**config.mk**
```make
export PLATFORM = asap7
export DESIGN_NAME = reg_file
export DESIGN_NICKNAME = d
export VERILOG_FILES = /design/src/rtl/reg_file.sv
export SDC_FILE = /design/constraint.sdc
export NUM_CORES = 2
export LEC_CHECK = 0
export ABC_AREA = 0
export ABC_CLOCK_PERIOD_IN_PS = 310
export BUFFER_PORTS_ARGS = -buffer_cell BUFx4_ASAP7_75t_R
export CORE_ASPECT_RATIO = 0.8
export CORE_MARGIN = 2.5
export CORE_UTILIZATION = 42
export CORNER = BC
export CTS_BUF_LIST = BUFx4_ASAP7_75t_R BUFx8_ASAP7_75t_R BUFx16f_ASAP7_75t_R
export DETAILED_ROUTE_END_ITERATION = 8
export GPL_ROUTABILITY_DRIVEN = 0
export HOLD_SLACK_MARGIN = 15.0
export PLACE_DENSITY = 0.59
export SYNTH_ARGS = -nofsm -noshare
export SYNTH_HDL_FRONTEND = slang
export SYNTH_SLANG_ARGS = --single-unit
```
**constraint.sdc**
```tcl
# times in ps, capacitances in fF
create_clock -name clk -period 310 [get_ports clk]
set_input_delay 31 -clock clk [delete_from_list [all_inputs] [get_ports clk]]
set_output_delay 31 -clock clk [all_outputs]
set_load 3 [all_outputs]
```
**src/rtl/reg_file.sv**
```systemverilog
// ---------------------------------------------------------------------------
// reg_file
//
// Architectural register file with rename tags. Each register holds a value,
// a busy flag and the ROB index of its youngest in-flight producer. The
// decoder renames destinations at issue and reads two source operands; the
// ROB commits results back into it. A misprediction flush drops every
// pending rename but keeps the committed values.
//
// Ports:
//   clk            system clock, state updates on the rising edge
//   rst_in         asynchronous active-low reset, clears all state
//   rdy_in         when low every register holds its state
//   roll_back      flush all rename tags / busy flags
//   de_in_en       decoder renames de_dest_in to de_rob_idx_in
//   de_dest_in     destination register being renamed
//   de_rob_idx_in  ROB entry that will produce the destination
//   de_rs1_in      source register 1 index (combinational read)
//   de_rs2_in      source register 2 index (combinational read)
//   rsN_busy_out   source waits on an in-flight producer
//   rsN_val_out    source value (meaningful when not busy)
//   rsN_dep_out    ROB index of the producer (meaningful when busy)
//   rf_in_en       ROB commits a register write this cycle
//   rf_rob_idx_in  ROB index being committed
//   rf_dest_in     committed destination register
//   rf_val_in      committed value
// ---------------------------------------------------------------------------
module reg_file #(
    parameter int REG_NUM   = 32,
    parameter int ROB_IDX_W = 4,
    parameter int DATA_W    = 32
) (
    input  logic                 clk,
    input  logic                 rst_in,
    input  logic                 rdy_in,
    input  logic                 roll_back,
    input  logic                 de_in_en,
    input  logic [4:0]           de_dest_in,
    input  logic [ROB_IDX_W-1:0] de_rob_idx_in,
    input  logic [4:0]           de_rs1_in,
    input  logic [4:0]           de_rs2_in,
    output logic                 rs1_busy_out,
    output logic [DATA_W-1:0]    rs1_val_out,
    output logic [ROB_IDX_W-1:0] rs1_dep_out,
    output logic                 rs2_busy_out,
    output logic [DATA_W-1:0]    rs2_val_out,
    output logic [ROB_IDX_W-1:0] rs2_dep_out,
    input  logic                 rf_in_en,
    input  logic [ROB_IDX_W-1:0] rf_rob_idx_in,
    input  logic [4:0]           rf_dest_in,
    input  logic [DATA_W-1:0]    rf_val_in
);

    logic [DATA_W-1:0]    val_q  [REG_NUM];
    logic [DATA_W-1:0]    val_d  [REG_NUM];
    logic                 busy_q [REG_NUM];
    logic                 busy_d [REG_NUM];
    logic [ROB_IDX_W-1:0] tag_q  [REG_NUM];
    logic [ROB_IDX_W-1:0] tag_d  [REG_NUM];

    logic commitHit1;
    logic commitHit2;

    // Source reads. A commit landing on the register in the same cycle is
    // forwarded: its value replaces the stored one, and it frees the source
    // only if it is the producer the tag is waiting for.
    always_comb begin
        rs1_busy_out = 1'b0;
        rs1_val_out  = '0;
        rs1_dep_out  = '0;
        commitHit1   = rf_in_en && (rf_dest_in == de_rs1_in);
        if (de_rs1_in != 5'd0) begin
            rs1_busy_out = busy_q[de_rs1_in] &&
                           !(commitHit1 && (rf_rob_idx_in == tag_q[de_rs1_in]));
            rs1_val_out  = commitHit1 ? rf_val_in : val_q[de_rs1_in];
            rs1_dep_out  = tag_q[de_rs1_in];
        end
    end

    always_comb begin
        rs2_busy_out = 1'b0;
        rs2_val_out  = '0;
        rs2_dep_out  = '0;
        commitHit2   = rf_in_en && (rf_dest_in == de_rs2_in);
        if (de_rs2_in != 5'd0) begin
            rs2_busy_out = busy_q[de_rs2_in] &&
                           !(commitHit2 && (rf_rob_idx_in == tag_q[de_rs2_in]));
            rs2_val_out  = commitHit2 ? rf_val_in : val_q[de_rs2_in];
            rs2_dep_out  = tag_q[de_rs2_in];
        end
    end

    // Next state. Commit is applied first so that a same-cycle rename to the
    // same register overrides its busy clear. A commit whose ROB index no
    // longer matches the tag belongs to an older producer and only writes
    // the value. Rollback wipes all pending renames, including one issued
    // in the flush cycle, but the commit value still lands.
    always_comb begin
        val_d  = val_q;
        busy_d = busy_q;
        tag_d  = tag_q;
        if (rdy_in) begin
            if (rf_in_en && (rf_dest_in != 5'd0)) begin
                val_d[rf_dest_in] = rf_val_in;
                if (tag_q[rf_dest_in] == rf_rob_idx_in) begin
                    busy_d[rf_dest_in] = 1'b0;
                end
            end
            if (roll_back) begin
                for (int i = 0; i < REG_NUM; i++) begin
                    busy_d[i] = 1'b0;
                    tag_d[i]  = '0;
                end
            end else if (de_in_en && (de_dest_in != 5'd0)) begin
                busy_d[de_dest_in] = 1'b1;
                tag_d[de_dest_in]  = de_rob_idx_in;
            end
        end
    end

    // State registers with asynchronous clear.
    always_ff @(posedge clk or negedge rst_in) begin
        if (!rst_in) begin
            for (int i = 0; i < REG_NUM; i++) begin
                val_q[i]  <= '0;
                busy_q[i] <= 1'b0;
                tag_q[i]  <= '0;
            end
        end else begin
            val_q  <= val_d;
            busy_q <= busy_d;
            tag_q  <= tag_d;
        end
    end

endmodule

```
---- After elaboration in Yosys (flattened, before gate mapping) ----
Index checks and enable logic that the tools add are counted.
word-level totals
  word-level logic and storage cells ...... 179
  bits in registers ....................... 1184
  output and inout bits ................... 74
cells by class
  equal/unequal tests ..................... 5
  mux-type cells .......................... 46
  bitwise operators ....................... 7
  reduce and logical (&&, ||, !) cells .... 19
  order comparisons ....................... 6
operators with widths
  kind                number
  $bwmux 1024         1
  $mux 32             14
  $bmux 32 s5         2
  $mux 128            2
  $demux 32 s5        1
  $bwmux 128          1
  $bmux 4 s5          3
  $mux 4              9
  $and 32x32->32      1
  $not 32->32         1
  $or 32x32->32       1
  $ge 6x6->1 const B  4
  $not 5->6           4
  $demux 4 s5         1
  $reduce_bool 5->1   4
  $eq 4x4->1          3
  $lt 6x1->1 const B  2
  $bmux 1 s5          2
  $demux 1 s5         2
  $eq 5x5->1          2
  $logic_and 1x1->1   10
  $mux 1              8
  $reduce_and 2->1    2
  $logic_not 1->1     2
  $reduce_bool 2->1   1

---- Depth between registers and ports, before layout ----
  depth in word-level cells ............... 13
  mapped depth ............................ 12

---- Worst setup path after synthesis ----
OpenSTA, ideal clock, no wires.
  path kind ............................... input port to output port
  from .................................... in de_rs1_in[0]
  to ...................................... out rs1_val_out[5]
  setup slack ............................. 17.1 ps
  arrival time ............................ 261.9 ps
  data required time ...................... 279.0 ps
  cell stages on the path ................. 10
  path through ............................ BUFx2 BUFx3 BUFx2 BUFx2 BUFx2 OA211x2 OR3x1 AO32x1 OA211x2 OA21x2
between the ends
  longest elaborated chain between the ends .. 6
ends and longest elaborated chain
  item                                         line  text
  start, declared                              40    input logic [4:0] de_rs1_in,
  $not 5->6 (not written as such)              75    rs1_val_out = commitHit1 ? rf_val_in : val_q[de_rs1_in];
  $bmux 32 s5                                  75
  $mux 32 (not written as such) (2 in series)  75
  $mux 32                                      75
  $mux 32 *                                    72    if (de_rs1_in != 5'd0) begin
  end, declared                                43    output logic [DATA_W-1:0] rs1_val_out,
Mark *: on every way between the ends. The rest lies on a longest branch, timed or not. The select of a mux whose other input is x is not followed.

---- Final worst setup path ----
  from .................................... reg tag_q[56] (netlist name)
  to ...................................... out rs2_busy_out
between the ends
  longest elaborated chain between the ends .. 8
ends and longest elaborated chain
  item                                        line  text
  start, declared                             58    logic [ROB_IDX_W-1:0] tag_q [REG_NUM];
  start signal, assigned                      132   tag_q <= tag_d;
  $bmux 4 s5                                  87    !(commitHit2 && (rf_rob_idx_in == tag_q[de_rs2_in]));
  $mux 4 (not written as such) (2 in series)  87
  $eq 4x4->1                                  87
  $logic_and 1x1->1                           87
  $logic_not 1->1                             87
  $logic_and 1x1->1                           86    rs2_busy_out = busy_q[de_rs2_in] &&
  $mux 1                                      85    if (de_rs2_in != 5'd0) begin
  end, declared                               45    output logic rs2_busy_out,
Every way passes these cells. The select of a mux whose other input is x is not followed.

==> impl_metrics.tcl <==
set metrics [dict create \
    status "complete, but fails checks" \
    violations "setup timing" \
    reg2reg_slack_ps 7 \
    hold_viol_final 0 \
    synth_common_cells "AO21x1 (1390), DFFASRHQNx1 (1152), NOR2x1 (1152)" \
    arrival_ps 326 \
    max_freq_mhz 2800 \
    drive_above_1_share_pct 28.3 \
    worstSetupPathType "register to primary output" \
    fin_ws_ps -46.7 \
    design.core.area_sq_mm 0.00265 \
    yosys_warnings 1 \
    ys_ff_latch 1152 \
    routed_via_density 8.72 \
    cts_tree "done" \
    dp_slack_ps -20.9 \
    wl_microns 38800 \
    syn_inst 8931 \
    final-setup-viol-count 72 \
    route.m4.wl_microns 6070 \
    synth_top_cells_by_area "DFFASRHQNx1 (39%), OA211x2 (11%), AO21x1 (11%), NOR2x1 (9.0%), NAND2x1 (8.5%)" \
    worst_setup_path_start_kind "register" \
    min_path_type "primary input to register" \
    drc 0 \
    synthArstFlopShare_pct 100 \
    crit_path_end_kind "primary output" \
    die_x_microns 62.9 \
    min_period_ps 357 \
    via_count 98231 \
    final_core_util_pct 49.2 \
    synth_area_leader_cell "DFFASRHQNx1" \
    yosysUniqueCellTypes 39 \
    placed_area_sq_mm 0.00123 \
    grt_max_degree 67 \
    fp.dieH_microns 51.3 \
    overflow 0 \
    ys_seq_area_share_pct 38.8 \
    area_growth_pct 16.1 \
    root_buffer "BUFx16f" \
    power_density_mw_per_mm2 14000 \
    worst_slew_pin_slew_ps 210 \
    cts_made_buffers 67 \
    relSlewSlack_pct 34.3 \
    rsz0062_at_grt "yes" \
    nets 10767 \
    postSynthAreaPerCell_sq_um 0.126 \
    dr.max_layer_used "M7" \
    netlist.area_leader.share_pct 38.8 \
    top_level_ports 140 \
    start_util_pct 42.4 \
    antennaDiodeCount 0 \
    maxCapViolCount 0 \
    initialDrtViolationCount 3000 \
    dpl.hpwl_microns 26500 \
    grt_pass1_wl_microns 54100 \
    clk_pin_slew_worst_paths_ps 18 \
    drt-m2-wl_microns 13500 \
    finalCritPeriodShare_pct 115 \
    ant_nets 0 \
    syn-cell-area_sq_mm 0.00112 \
    fin_area_sq_mm 0.00131 \
    yosysMostFrequentCell "AO21x1" \
    port_buffers 139 \
    clkSinkCount 1152 \
    wl_m3_microns 18200 \
    clock_path_buffers 3 \
    htreeDepth 3 \
    irDropWorstVdd_mv 6.55 \
    synth_top_flop_cell "DFFASRHQNx1" \
    drt_first_pass_iters 6 \
    grtUsageTotal_pct 13.8 \
    required_ps 279 \
    clock_latency_ps 82 \
    fin_worst_skew_ps 10.8 \
    dieArea_sq_mm 0.00322 \
    drv_slew 0 \
    rows 170 \
    leakage_nw 733 \
    wire_per_inst_microns 3.44 \
    critPathMaxFanout 3 \
    grt_pass1_vias 80510 \
]
## cells by family after synthesis
group                     count (synthesis)  share of synthesized area (%)
and+or+nand+nor                        3196                           25.0
xor gates and xnor gates                 10                          0.143
buffers and inverters                  1631                           8.77
DFF                                    1152                           38.8
AOI/OAI and AO/OA                      2941                           27.2
other                                     1                        0.00389
## per-layer routing
| metal | vias to the layer above | track usage (%) |
|---|---|---|
| M7 | - | 0 |
| M6 | 2 | 0.0510 |
| M5 | 16 | 2.11 |
| M4 | 657 | 4.38 |
| M3 | 9190 | 27.2 |
| M2 | 55490 | 33.5 |
| M1 | 32876 | - |
## worst paths after layout
path | start | to | depth (start not counted)
setup / recovery | tag_q[56] | rs2_busy_out | 10
hold / removal | rf_val_in[3] | val_q[707] | 5
setup reg to reg | tag_q[40] | busy_q[8] | 13
hold reg to reg | tag_q[55] | tag_q[55] | 1
max in group asynchronous | rst_in | val_q[407] | 8
min in group asynchronous | rst_in | val_q[390] | 6
## placed cells by master (no fill, tap or decap), types with 71 or more instances in the layout
| cell type | synthesis | layout |
|---|---|---|
| BUFx6f | 7 | 405 |
| TIEHIx1 | 1 | 1152 |
| NOR2x1 | 1152 | 1150 |
| OAI22x1 | 94 | 94 |
| AO32x1 | 89 | 89 |
| DFFASRHQNx1 | 1152 | 1152 |
| AO21x1 | 1390 | 1373 |
| INVx1 | 731 | 716 |
| OAI21x1 | 71 | 71 |
| NAND2x1 | 1088 | 1088 |
| BUFx3 | 12 | 796 |
| BUFx4 | 0 | 72 |
| OR3x1 | 506 | 505 |
| OA21x2 | 125 | 125 |
| BUFx2 | 876 | 168 |
| AND3x1 | 174 | 167 |
| AND2x2 | 140 | 127 |
| OA211x2 | 1070 | 1070 |
## flip-flops by register name, indices dropped and copies added (netlist names)
name,count
val_q,992
tag_q,128
busy_q,32
## per-stage QoR
stage	instances	TNS [ps]	total power, mW	hold slack [ps]
5_1_grt	11266	-2104	18.7	29.4
3_3_place_gp	10629	-687	13.0	37.8
4_1_cts	11207	-2677	18.1	15.1
2_1_floorplan	10082	0	12.0	14.1
3_5_place_dp	10629	-724	13.1	38.1
6_report	11266	-1409	18.2	34.6
## where the power goes
part / internal [mW] / switching [mW]
combinational: 3.46 / 2.83
clock: 2.35 / 2.22
sequential: 6.32 / 1.06
## what timing repair did
action | 4_1_cts | 5_1_grt
cloned | 0 | 1
setup buffers | 290 | 59
setup endpoints to repair | 74 | 73
pin swaps | 319 | 168
endpoints found under the hold margin | 1780 | 0
hold buffers | 168 | 0
resized for setup | 181 | 25
## area by class of cell
type,instances,area [sq um]
fillers,13790,1350
tie cells,1152,50.4
repair buffers,1449,152
inverters,732,32.4
clock buffers,92,25.4
clock inverters,30,3.47
well taps,512,14.9
multi-input cells,6147,591
flip-flops and latches,1152,437
## critical path, stage by stage, from the launching register on
cell         delay, ps
DFFASRHQNx1         52
BUFx3               18
NAND2x1              6
OA211x2             26
OR3x1               24
AO21x1              20
AND4x1              15
AO21x1              17
OR5x1               33
OA31x2              20
BUFx6f              14
No activity file was read; power rests on OpenSTA's default activity.
